===== src/rtl/turnstile_pkg.sv =====
// Shared types and constants for the turnstile gate controller.
//   gate_state_t : controller FSM states
//   REQ_COIN/REQ_CARD : requester indices into req/grant
//   NUM_REQ : number of fare sources sharing the gate
package turnstile_pkg;

    typedef enum logic [1:0] {
        IDLE  = 2'd0,
        GRANT = 2'd1,
        OPEN  = 2'd2,
        CLOSE = 2'd3
    } gate_state_t;

    localparam int REQ_COIN = 0;
    localparam int REQ_CARD = 1;
    localparam int NUM_REQ  = 2;

endpackage


===== src/rtl/rr_arb2.sv =====
// Combinational two-way round-robin pick.
//   req    : request levels, bit0 coin, bit1 card
//   ptr    : requester favoured when both are asking
//   winner : chosen requester index
//   valid  : at least one request is present
module rr_arb2
    import turnstile_pkg::*;
(
    input  logic [NUM_REQ-1:0] req,
    input  logic               ptr,
    output logic               winner,
    output logic               valid
);

    always_comb begin
        valid  = |req;
        winner = ptr;
        case (req)
            2'b01:   winner = 1'(REQ_COIN);
            2'b10:   winner = 1'(REQ_CARD);
            default: winner = ptr;
        endcase
    end

endmodule


===== src/rtl/turnstile_gate_ctrl.sv =====
// Turnstile gate controller shared between the coin acceptor and card reader.
// Arbitrates fare requests round-robin, grants the winner for one cycle,
// holds the gate open for up to OPEN_TICKS divider ticks and closes on
// passage or timeout.
//
// Optional feature: define TURNSTILE_TIMEOUT_CNT_EN to add timeout_count,
// a saturating count of expired windows.
//
// Ports:
//   clk, reset (async, active-low)
//   tick       : divider enable pulse
//   req[1:0]   : fare request levels (bit0 coin, bit1 card)
//   pass       : passage sensor pulse
//   grant[1:0] : one-hot one-cycle grant
//   gate_open  : gate unlocked
//   busy       : controller not idle
//   owner      : current/last granted requester
//   remaining  : ticks left in the open window, 0 outside OPEN
//   pass_count : saturating passage count
//   timeout    : pulse when a window expires with no passage
//
// state | meaning
// IDLE  | waiting for a fare request
// GRANT | one-cycle grant pulse, timer loaded
// OPEN  | gate unlocked, timer counting ticks
// CLOSE | gate locked, round-robin pointer handed to the other requester
module turnstile_gate_ctrl
    import turnstile_pkg::*;
#(
    parameter logic [3:0] OPEN_TICKS = 4'd8,
    parameter int         CNT_W      = 8
) (
    input  logic               clk,
    input  logic               reset,
    input  logic               tick,
    input  logic [NUM_REQ-1:0] req,
    input  logic               pass,
    output logic [NUM_REQ-1:0] grant,
    output logic               gate_open,
    output logic               busy,
    output logic               owner,
    output logic [3:0]         remaining,
    output logic [CNT_W-1:0]   pass_count,
    output logic               timeout
`ifdef TURNSTILE_TIMEOUT_CNT_EN
    ,
    output logic [CNT_W-1:0]   timeout_count
`endif
);

    gate_state_t state_q, state_d;
    logic        owner_q, owner_d;
    logic        ptr_q, ptr_d;
    logic [3:0]  timer_q, timer_d;
    logic [CNT_W-1:0] pass_count_q;
    logic        pass_inc;
    logic        arb_winner;
    logic        arb_valid;

    rr_arb2 u_arb (
        .req    (req),
        .ptr    (ptr_q),
        .winner (arb_winner),
        .valid  (arb_valid)
    );

    always_ff @(posedge clk or negedge reset) begin
        if (!reset) begin
            state_q <= IDLE;
            owner_q <= 1'b0;
            ptr_q   <= 1'b0;
            timer_q <= 4'd0;
        end else begin
            state_q <= state_d;
            owner_q <= owner_d;
            ptr_q   <= ptr_d;
            timer_q <= timer_d;
        end
    end

    always_comb begin
        state_d   = state_q;
        owner_d   = owner_q;
        ptr_d     = ptr_q;
        timer_d   = timer_q;
        grant     = '0;
        gate_open = 1'b0;
        timeout   = 1'b0;
        pass_inc  = 1'b0;
        case (state_q)
            IDLE: begin
                if (arb_valid) begin
                    owner_d = arb_winner;
                    state_d = GRANT;
                end
            end
            GRANT: begin
                grant   = owner_q ? 2'b10 : 2'b01;
                timer_d = OPEN_TICKS;
                state_d = OPEN;
            end
            OPEN: begin
                gate_open = 1'b1;
                if (tick) begin
                    timer_d = timer_q - 4'd1;
                end
                // A passage in the expiring cycle still counts as a passage.
                if (pass) begin
                    pass_inc = 1'b1;
                    state_d  = CLOSE;
                end else if (tick && timer_q == 4'd1) begin
                    timeout = 1'b1;
                    state_d = CLOSE;
                end
            end
            CLOSE: begin
                ptr_d   = ~owner_q;
                state_d = IDLE;
            end
            default: begin
                state_d = IDLE;
            end
        endcase
    end

    always_ff @(posedge clk or negedge reset) begin
        if (!reset) begin
            pass_count_q <= '0;
        end else if (pass_inc && (pass_count_q != '1)) begin
            pass_count_q <= pass_count_q + 1'b1;
        end
    end

`ifdef TURNSTILE_TIMEOUT_CNT_EN
    logic [CNT_W-1:0] timeout_count_q;

    always_ff @(posedge clk or negedge reset) begin
        if (!reset) begin
            timeout_count_q <= '0;
        end else if (timeout && (timeout_count_q != '1)) begin
            timeout_count_q <= timeout_count_q + 1'b1;
        end
    end

    assign timeout_count = timeout_count_q;
`endif

    assign busy       = (state_q != IDLE);
    assign owner      = owner_q;
    assign remaining  = (state_q == OPEN) ? timer_q : 4'd0;
    assign pass_count = pass_count_q;

endmodule


===== config.mk =====
export PLATFORM = asap7
export DESIGN_NAME = turnstile_gate_ctrl
export DESIGN_NICKNAME = d
export VERILOG_FILES = /design/src/rtl/turnstile_pkg.sv /design/src/rtl/rr_arb2.sv /design/src/rtl/turnstile_gate_ctrl.sv
export SDC_FILE = /design/constraint.sdc
export NUM_CORES = 1
export LEC_CHECK = 0
export BUFFER_PORTS_ARGS = -buffer_cell BUFx4_ASAP7_75t_R
export CAP_MARGIN = 20
export CORE_UTILIZATION = 58
export CORNER = BC
export DETAILED_ROUTE_END_ITERATION = 16
export PLACE_DENSITY = 0.88
export SLEW_MARGIN = 5
export SYNTH_ARGS = -nofsm -noshare
export SYNTH_HDL_FRONTEND = slang
export SYNTH_HIERARCHICAL = 1
export SYNTH_MINIMUM_KEEP_SIZE = 0
export SYNTH_SLANG_ARGS = --single-unit

===== constraint.sdc =====
# times in ps, capacitances in fF
create_clock -name clk -period 390 [get_ports clk]
set_input_delay 78 -clock clk [delete_from_list [all_inputs] [get_ports clk]]
set_output_delay 78 -clock clk [all_outputs]
set_load 0.5 [all_outputs]

==> run_results.csv, run 1 <==
group,metric,value,unit
power_and_ir_drop,ir_worst_vdd,8320,µV
synthesis,synthDistinctLibCells,28,
clock_network,cts_inserted_buffers,3,
placement,dp_hpwl,201,µm
die,num_io_pins,24,
hold_path,hold_class,"reg2reg",
worst_setup_path,crit_path_end_kind,"output port",
clock_network,cts_num_sinks,16,
power_and_ir_drop,power.density_cell_area,21500,nW/µm²
die,rows,17,
synthesis,synth_area,14.1,µm²
hold_path,worstHoldStart,"pass_count[7]$_DFFE_PN0P_",
synthesis,synth-seq-cells,16,
drt,drt-pass1-iter-count,3,
global_route,track_usage,6.73,%
timing,finClkSkew,2.26,ps
timing,worstMarginPinSlew,102,ps
die,die-area,48.1,µm²
clock_network,cts_hold_buf,0,
run_status,status,"finished, final reports clean",
timing,rsz0062_at_grt,"false",
synthesis,yosysWarnings,33,
final_layout,syn_to_final_growth,28.0,%
worst_setup_path,reg2reg_depth,4,
drt,drc,0,
clock_network,cts_setup_buffers,0,
global_route,grt_max_degree,21,
drt,via_per_inst,6.03,
timing,max_slew_margin,68.0,%
global_route,grt_pass1_wl,420,µm
timing,finalHoldViolCount,0,
clock_network,htreeDepth,1,
worst_setup_path,critical_path_class,"reg2out",
die,fp.coreArea,22.3,µm²
power_and_ir_drop,leakage,0.00976,µW
placement,numPortBuffers,23,
worst_setup_path,cp_max_fo,13,
drt,drtIter0Drc,20,
worst_setup_path,crit_required,312,ps
die,start_util,63.3,%
final_layout,final_cell_mix,"BUFx4, INVx1, DFFASRHQNx1, TIEHIx1, AND3x1",
power_and_ir_drop,power.total,388,µW
clock_network,clock-root-buffer,"BUFx2",
worst_setup_path,rrSetupSlack,161,ps
clock_network,clk_pin_slew,21,ps
final_layout,drive_above_1_share,31.3,%
worst_setup_path,arrival,218,ps
final_layout,layout.nets,151,
clock_network,cts_buffer_depth,2,
drt,vias,1073,
final_layout,final_common_cell,"BUFx4",
timing,setup_tns,0,ps
timing,layout_min_cycle_time,296,ps
clock_network,cts_resized,0,
worst_setup_path,crit_path_start_kind,"register",
die,die_y,6.94,µm
global_route,grt.overflow.total,0,
synthesis,syn_area_per_cell,0.132,µm²
global_route,grt_pass1_vias,988,
final_layout,antennaDiodeCount,0,
worst_setup_path,r2r-start,"state_q[0]$_DFFE_PN0P_",
timing,setup_viol,0,
timing,fmax,3380,MHz
timing,slew_violations,0,
clock_network,insertion_delay,32,ps
die,fp.dieW,6.94,µm
timing,period_share,75.8,%
flow_run,drv_cap,0,
worst_setup_path,r2r-end,"pass_count[6]$_DFFE_PN0P_",
hold_path,hold_depth,1,
drt,final_antenna_net_count,0,
drt,wirelength,251,µm
drt,wl_per_cell,1.41,µm
synthesis,netlist_instances,107,
hold_path,hold_path_end,"pass_count[7]$_DFFE_PN0P_",
placement,gp_congestion,0.495,
clock_network,cts_tree,"done",
synthesis,ys_seq_area_share,42.9,%
-- cell families (layout without fill, tap and decap cells) --
family | count (synthesis) | in the layout | synth area share [%]
compound gates | 17 | 17 | 13.2
simple gates | 43 | 43 | 28.7
fa+ha+maj | 1 | 1 | 0.929
flops | 16 | 16 | 42.9
buf+inv | 25 | 47 | 9.39
xor+xnor | 4 | 4 | 4.54
other cells | 1 | 16 | 0.310
-- worst max-delay path, stage by stage, from the launching register on --
cell,delay (ps)
DFFASRHQNx1,72
INVx1,46
AND2x2,29
AND3x1,19
BUFx4,17
-- through the flow --
step	utilization (%)	setup slack, ps	hold WS, ps	cell area (µm²)	cells
5_1_grt	81.0	85.4	43.3	18.1	178
4_1_cts	81.0	94.8	43.3	18.1	178
3_3_place_gp	79.3	137	42.8	17.7	174
6_report	81.0	94.2	43.7	18.1	178
3_5_place_dp	79.3	133	43.0	17.7	174
2_1_floorplan	-	186	41.4	14.8	122
-- state kept, by name, indices dropped and copies added, names as in the netlist --
register,flops
pass_count,8
timer_q,4
owner,1
state_q,2
ptr_q,1
-- per-layer routing --
layer	track usage, %	vias up	routed length [µm]
M1	-	415	-
M2	15.1	555	85
M3	12.6	86	127
M4	2.06	17	27
M5	3.42	0	11
M6	0	0	0
M7	0	-	0
-- cell usage after synthesis --
master	count	share of area (%)
AND2x2	2	1.2
AND2x4	1	1.0
AND3x1	11	6.8
AND4x1	3	2.2
AND5x1	2	1.7
AO21x1	6	3.7
AO221x1	1	1.0
AO32x1	1	0.83
AOI211x1	1	1.2
AOI21x1	2	1.7
BUFx2	4	2.1
BUFx6f	1	1.0
DFFASRHQNx1	16	43
INVx1	19	5.9
INVx2	1	0.41
MAJx2	1	0.93
NAND2x1	4	2.5
NOR2x1	7	4.3
OA211x2	3	2.5
OA21x2	2	1.4
OAI21x1	1	0.83
OR2x2	2	1.2
OR2x4	2	1.7
OR3x1	4	2.5
OR4x1	5	3.6
TIEHIx1	1	0.31
XNOR2x2	3	3.4
XOR2x2	1	1.1
-- power by group --
group | internal, µW | switching [µW] | total (µW)
logic | 121 | 73.9 | 195
registers | 102 | 49.3 | 151
clock network | 21.9 | 19.5 | 41.4
total | 245 | 143 | 388
-- cell type report --
class                   count  area [µm²]
repair buffers             23        2.35
multi-input cells          65        6.69
tie cells                  16       0.700
flip-flops and latches     16        6.07
well taps                  34       0.991
inverters                  20       0.889
fillers                   122        4.23
clock buffers               4       0.394
-- worst max path at each step --
stage	from	end	slack [ps]	depth (start not counted)
floorplan	tick	timeout	186	2
global placement	state_q[1]$_DFFE_PN0P_	timeout	137	4
detailed placement	state_q[1]$_DFFE_PN0P_	timeout	133	4
CTS	state_q[1]$_DFFE_PN0P_	timeout	95	4
global route	state_q[1]$_DFFE_PN0P_	timeout	85	4
finish	state_q[1]$_DFFE_PN0P_	timeout	94	4
No activity file was read; power rests on OpenSTA's default activity.
==> run 2, diff against run 1 <==
--- a/config.mk
+++ b/config.mk
@@ -5,12 +5,13 @@
 export SDC_FILE = /design/constraint.sdc
 export NUM_CORES = 1
 export LEC_CHECK = 0
+export ABC_AREA = 1
 export BUFFER_PORTS_ARGS = -buffer_cell BUFx4_ASAP7_75t_R
 export CAP_MARGIN = 20
-export CORE_UTILIZATION = 58
+export CORE_UTILIZATION = 50
 export CORNER = BC
 export DETAILED_ROUTE_END_ITERATION = 16
-export PLACE_DENSITY = 0.88
+export PLACE_DENSITY = 0.8
 export SLEW_MARGIN = 5
 export SYNTH_ARGS = -nofsm -noshare
 export SYNTH_HDL_FRONTEND = slang
==> constraint.sdc (replaced) <==
# times in ps, capacitances in fF
create_clock -name clk -period 270 [get_ports clk]
set_input_delay 54 -clock clk [delete_from_list [all_inputs] [get_ports clk]]
set_output_delay 54 -clock clk [all_outputs]
set_load 0.5 [all_outputs]
==> run 2 against run 1 <==
  * Final area increased by 9.8%
  * Power rose by 36%
  * Via count decreased by 3.2%
  * Core utilization decreased by 15 points
  * Critical path type unchanged
  * Final cell count increased by 11%
  * Die area rose by 21%
  * Highest routed layer unchanged
==> run_results.csv, run 2 <==
group,metric,value,unit
global_route,track_usage,5.51,%
timing,layout_min_cycle_time,251,ps
run_status,status,"finished, final reports clean",
timing,finalHoldViolCount,0,
worst_setup_path,worstPathCellList,"NOR2x1 -> INVx1 -> NOR3x1 -> BUFx4",
global_route,grt_max_degree,17,
final_layout,largest_reg_flops,8,
drt,wl_m2,95,µm
power_and_ir_drop,p_comb_share,59.8,%
synthesis,post-synth-top-area-cell,"DFFASRHQNx1",
power_and_ir_drop,ir_worst_vdd,13300,µV
clock_network,cts_inserted_buffers,3,
synthesis,ys_async_sr_fraction,100,%
die,rows,20,
final_layout,layout.nets,165,
clock_network,insertion_delay,31,ps
power_and_ir_drop,power.density_cell_area,26500,nW/µm²
global_route,grt.overflow.total,0,
final_layout,final_cell_mix,"BUFx4, NAND2x1, INVx1",
final_layout,drive_above_1_share,26.8,%
global_route,busiest_layer,"M2",
synthesis,netlist_instances,119,
clock_network,cts_resized,0,
timing,slew_violations,0,
drt,final_antenna_net_count,0,
power_and_ir_drop,p_sw,238,µW
global_route,m4_usage,1.91,%
global_route,grtUsagem3,11.3,%
power_and_ir_drop,swShare,45.1,%
die,die_y,7.64,µm
power_and_ir_drop,internal_power,289,µW
global_route,grt_pass1_wl,425,µm
power_and_ir_drop,leakage,0.0100,µW
synthesis,syn_area_per_cell,0.133,µm²
drt,wl_per_cell,1.27,µm
placement,numPortBuffers,23,
placement,placed_cells,194,
clock_network,cts_hold_buf,0,
drt,drc,0,
clock_network,clock-root-buffer,"BUFx2",
synthesis,synth_area,15.9,µm²
die,fp.dieW,7.64,µm
worst_setup_path,critPathSlowestCell,"DFFASRHQNx1",
final_layout,antennaDiodeCount,0,
global_route,grt_use_m2,11.9,%
power_and_ir_drop,p_seq_share,32.3,%
synthesis,synth_top_area_share,38.2,%
global_route,grt_pass1_vias,1014,
timing,finClkSkew,2.14,ps
drt,wl_m3,128,µm
die,num_io_pins,24,
synthesis,ys_seq_area_share,38.2,%
placement,dp_hpwl,208,µm
worst_setup_path,crit_required,216,ps
final_layout,syn_to_final_growth,25.0,%
worst_setup_path,cpPeakStageDelay,75,ps
timing,worstMarginPinSlew,88.1,ps
worst_setup_path,r2r-end,"pass_count[0]$_DFFE_PN0P_",
drt,vias,1039,
synthesis,yosysWarnings,33,
synthesis,synth_common_cells,"NAND2x1, INVx1, DFFASRHQNx1",
flow_run,drv_cap,0,
clock_network,cts_num_sinks,16,
timing,max_slew_margin,72.5,%
drt,drtIter0Drc,19,
worst_setup_path,crit_path_end_kind,"output port",
worst_setup_path,arrival,197,ps
synthesis,synthFlopType,"DFFASRHQNx1",
synthesis,yosysMostFrequentCell,"NAND2x1",
worst_setup_path,critical_path_class,"reg2out",
final_layout,design_area,19.8,µm²
clock_network,cts_setup_buffers,0,
die,die-area,58.3,µm²
placement,dpl-instance-area,19.6,µm²
worst_setup_path,r2r-start,"state_q[1]$_DFFE_PN0P_",
power_and_ir_drop,p_clk_share,7.9,%
hold_path,hold_class,"in2async",
synthesis,synth-seq-cells,16,
drt,via_per_inst,5.27,
worst_setup_path,cp_max_fo,8,
clock_network,clk_pin_slew,20,ps
timing,period_share,92.9,%
worst_setup_path,crit_path_start_kind,"register",
drt,dr_wl_m4,19,µm
clock_network,cts_buffer_depth,2,
synthesis,synthDistinctLibCells,23,
final_layout,layoutNonFillerInstCount,197,
timing,setup_viol,0,
final_layout,final_common_cell,"BUFx4",
worst_setup_path,rrSetupSlack,73,ps
die,fp.coreArea,30.0,µm²
die,start_util,52.9,%
timing,rsz0062_at_grt,"false",
drt,wirelength,251,µm
worst_setup_path,reg2reg_depth,4,
timing,fmax,3980,MHz
synthesis,yosys-top-cells-area,"DFFASRHQNx1, NAND2x1, OAI21x1",
drt,drt-pass1-iter-count,2,
clock_network,cts_tree,"done",
placement,gp_congestion,0.480,
clock_network,htreeDepth,1,
timing,setup_tns,0,ps
==> run 2: changes by cell type in the layout (fill, tap and decap cells not counted), moves of 3 or more <==
| cell | previous run | this run |
|---|---|---|
| AND3x1 | 11 | 7 |
| AND4x1 | 3 | 0 |
| AOI21x1 | 2 | 5 |
| NAND2x1 | 4 | 19 |
| NOR2x1 | 7 | 13 |
| OA211x2 | 3 | 0 |
| OAI21x1 | 1 | 11 |
| OR3x1 | 4 | 0 |
| OR4x1 | 5 | 2 |
| XOR2x2 | 1 | 5 |
==> run 2: cells by family (layout without fill, tap and decap cells) <==
kind of cell    count (synthesis)  in the layout  synth area share, %
simple gates                   50             50                 30.8
other cells                     1             16                0.275
flops                          16             16                 38.2
xor+xnor                        6              6                 6.06
buf+inv                        24             47                 9.64
compound gates                 22             22                 15.1
==> run 2: power by group through the flow <==
stage,clock network [µW],logic (µW),registers (µW)
floorplan,0,266,158
global placement,0,314,172
detailed placement,0,317,173
CTS,42.7,317,171
global route,45.2,330,173
finish,41.7,315,170
==> run 2: final cells by class <==
| class | count | area [µm²] |
|---|---|---|
| fill | 186 | 10.2 |
| sequential | 16 | 6.07 |
| clock buffer | 3 | 0.219 |
| multi-input combinational | 78 | 8.24 |
| tap | 40 | 1.17 |
| inverter | 20 | 1.02 |
| timing repair buffer | 24 | 2.43 |
| tie | 16 | 0.700 |
==> run 2: layer usage <==
layer	vias to the layer above	share of wire, %
M1	429	-
M2	560	38
M3	38	51
M4	12	7.6
M5	0	3.2
M6	0	0
M7	-	0
==> run 2: how the worst max path moves through the flow <==
stage                   end                   start  cells past startpoint  slack, ps
finish              timeout  state_q[1]$_DFFE_PN0P_                      4         19
global route        timeout  state_q[1]$_DFFE_PN0P_                      4         13
CTS                 timeout  state_q[1]$_DFFE_PN0P_                      4         18
detailed placement  timeout  state_q[1]$_DFFE_PN0P_                      4         56
global placement    timeout  state_q[1]$_DFFE_PN0P_                      4         57
floorplan           timeout  state_q[0]$_DFFE_PN0P_                      5        101
==> run 2: stage by stage <==
step	hold slack, ps	utilization, %	power, µW	worst slack (ps)
3_3_place_gp	52.8	65.3	486	57.0
4_1_cts	22.4	66.1	530	18.1
5_1_grt	21.8	66.1	548	12.8
3_5_place_dp	53.8	65.3	490	55.6
6_report	22.7	66.1	527	19.0
2_1_floorplan	37.1	-	423	101
==> run 2: critical path: cells and delay by family (launching register included) <==
family | cells | cell delay, ps
simple gates | 2 | 44
buf+inv | 2 | 46
flops | 1 | 75
==> run 3, diff against run 2 <==
--- a/config.mk
+++ b/config.mk
@@ -6,11 +6,11 @@
 export NUM_CORES = 1
 export LEC_CHECK = 0
 export ABC_AREA = 1
-export BUFFER_PORTS_ARGS = -buffer_cell BUFx4_ASAP7_75t_R
 export CAP_MARGIN = 20
-export CORE_UTILIZATION = 50
+export CORE_UTILIZATION = 56
 export CORNER = BC
 export DETAILED_ROUTE_END_ITERATION = 16
+export DONT_BUFFER_PORTS = 1
 export PLACE_DENSITY = 0.8
 export SLEW_MARGIN = 5
 export SYNTH_ARGS = -nofsm -noshare
==> run 3 against run 2 <==
  * Sequential power grew 4%
  * Fmax grew 5.9%
  * Via count shrank 3.9%
  * Critical path depth is the same
  * Non-clock buffer count shrank 23
  * Die area shrank 8.0%
  * Final area shrank 11%
  * Critical endpoint unchanged
==> run_results.csv, run 3 (synthesis gave the netlist of run 2 again) <==
group,metric,value,unit
worst_setup_path,cp_max_fo,9,
drt,final_antenna_net_count,0,
power_and_ir_drop,p_sw,230,µW
global_route,track_usage,6.05,%
die,fp.dieW,7.32,µm
global_route,grt_pass1_wl,402,µm
power_and_ir_drop,leakage,0.00815,µW
power_and_ir_drop,p_comb_share,51.3,%
clock_network,cts_num_sinks,16,
worst_setup_path,crit_required,216,ps
clock_network,htreeDepth,1,
drt,wirelength,241,µm
die,die-area,53.6,µm²
clock_network,cts_inserted_buffers,3,
timing,finClkSkew,2.18,ps
placement,numPortBuffers,0,
final_layout,final_common_cell,"NAND2x1",
drt,via_per_inst,5.77,
worst_setup_path,worstPathCellList,"INVx3 -> NOR2x1 -> INVx1 -> NOR3x1",
final_layout,antennaDiodeCount,0,
final_layout,layout.nets,142,
global_route,grt_max_degree,17,
timing,worstMarginPinSlew,86.5,ps
worst_setup_path,crit_path_end_kind,"output port",
timing,setup_tns,0,ps
clock_network,cts_buffer_depth,2,
die,fp.coreArea,27.1,µm²
flow_run,drv_cap,0,
global_route,grt_pass1_vias,992,
timing,fmax,4220,MHz
worst_setup_path,arrival,183,ps
worst_setup_path,critPathSlowestCell,"DFFASRHQNx1",
timing,max_slew_margin,73.0,%
worst_setup_path,crit_path_start_kind,"register",
timing,period_share,87.8,%
clock_network,clock-root-buffer,"BUFx2",
die,die_y,7.32,µm
die,num_io_pins,24,
timing,setup_viol,0,
clock_network,cts_tree,"done",
final_layout,drive_above_1_share,14.8,%
timing,hold_slack,22.2,ps
power_and_ir_drop,power.density_cell_area,27700,nW/µm²
drt,drc,0,
hold_path,hold_class,"in2reg",
run_status,status,"finished, final reports clean",
die,start_util,58.5,%
final_layout,largest_reg_flops,8,
drt,wl_per_cell,1.39,µm
power_and_ir_drop,ir_worst_vdd,12000,µV
global_route,grt.overflow.total,0,
power_and_ir_drop,p_clk_share,12.4,%
die,rows,19,
timing,layout_min_cycle_time,237,ps
timing,rsz0062_at_grt,"false",
drt,drtIter0Drc,19,
power_and_ir_drop,internal_power,256,µW
power_and_ir_drop,swShare,47.3,%
final_layout,final_cell_mix,"NAND2x1, INVx1, DFFASRHQNx1, TIEHIx1, NOR2x1",
timing,slew_violations,0,
drt,vias,998,
drt,drt-pass1-iter-count,3,
placement,gp_congestion,0.477,
placement,dp_hpwl,201,µm
clock_network,insertion_delay,32,ps
timing,finalHoldViolCount,0,
worst_setup_path,critical_path_class,"reg2out",
final_layout,syn_to_final_growth,10.8,%
clock_network,clk_pin_slew,21,ps
power_and_ir_drop,p_seq_share,36.3,%
worst_setup_path,cpPeakStageDelay,69,ps
run 3: cell types whose count changed in the layout (fill, tap and decap cells not counted):
cell | previous run | this run
BUFx2 | 3 | 4
BUFx4 | 23 | 0
BUFx3 | 1 | 0
BUFx8 | 0 | 1
run 3: worst max-delay path: cells and delay by family (launching register included):
family	cells	cell delay (ps)
simple gates	2	34
buf+inv	2	46
flops	1	69
run 3: worst paths after layout:
path                                             start                   endpoint  slack, ps  cells past startpoint
worst max-delay path            state_q[0]$_DFFE_PN0P_                    timeout         33                      4
worst min-delay path                              pass     state_q[0]$_DFFE_PN0P_         22                      2
worst max register to register  state_q[1]$_DFFE_PN0P_  pass_count[0]$_DFFE_PN0P_         72                      4
worst min register to register  timer_q[1]$_DFFE_PN0P_     timer_q[1]$_DFFE_PN0P_         54                      2
max in group asynchronous                        reset  pass_count[1]$_DFFE_PN0P_        234                      1
min in group asynchronous                        reset  pass_count[7]$_DFFE_PN0P_         24                      1
run 3: timing repair:
item / CTS / global route
hold buffers: 0 / 1
endpoints found under the hold margin: 0 / 16
resized for setup: 0 / 0
setup buffers: 0 / 0
run 3: final cells by class:
type                            instances  area, µm²
Tap cell                               38       1.11
Multi-Input combinational cell         78       8.24
Fill cell                             148       9.55
Sequential cell                        16       6.07
Clock buffer                            4      0.394
Inverter                               20       1.02
Tie cell                               16      0.700
Timing Repair Buffer                    1     0.0729
run 3: layer usage:
| metal | vias to the layer above | global-route usage [%] | wire length, µm |
|---|---|---|---|
| M5 | 0 | 2.30 | 10 |
| M7 | - | 0 | 0 |
| M4 | 14 | 3.22 | 30 |
| M2 | 542 | 11.3 | 80 |
| M3 | 58 | 12.8 | 119 |
| M1 | 384 | - | - |
| M6 | 0 | 0 | 0 |
run 3: power by group through the flow:
| stage | Combinational, µW | Clock, µW | Sequential [µW] |
|---|---|---|---|
| after floorplan | 266 | 0 | 158 |
| after global placement | 246 | 0 | 178 |
| after detailed placement | 250 | 0 | 179 |
| after CTS | 250 | 61.2 | 177 |
| after global routing | 264 | 64.0 | 179 |
| final | 250 | 60.4 | 177 |
run 3: metrics by stage:
stage | total power (µW) | area (µm²) | instances | utilization (%) | worst slack, ps
CTS | 488 | 17.5 | 172 | 64.6 | 31.9
detailed placement | 429 | 17.1 | 168 | 63.1 | 70.6
global route | 508 | 17.6 | 173 | 64.8 | 23.9
global placement | 424 | 17.1 | 168 | 63.1 | 73.8
floorplan | 423 | 16.5 | 134 | - | 101
finish | 487 | 17.6 | 173 | 64.8 | 33.0
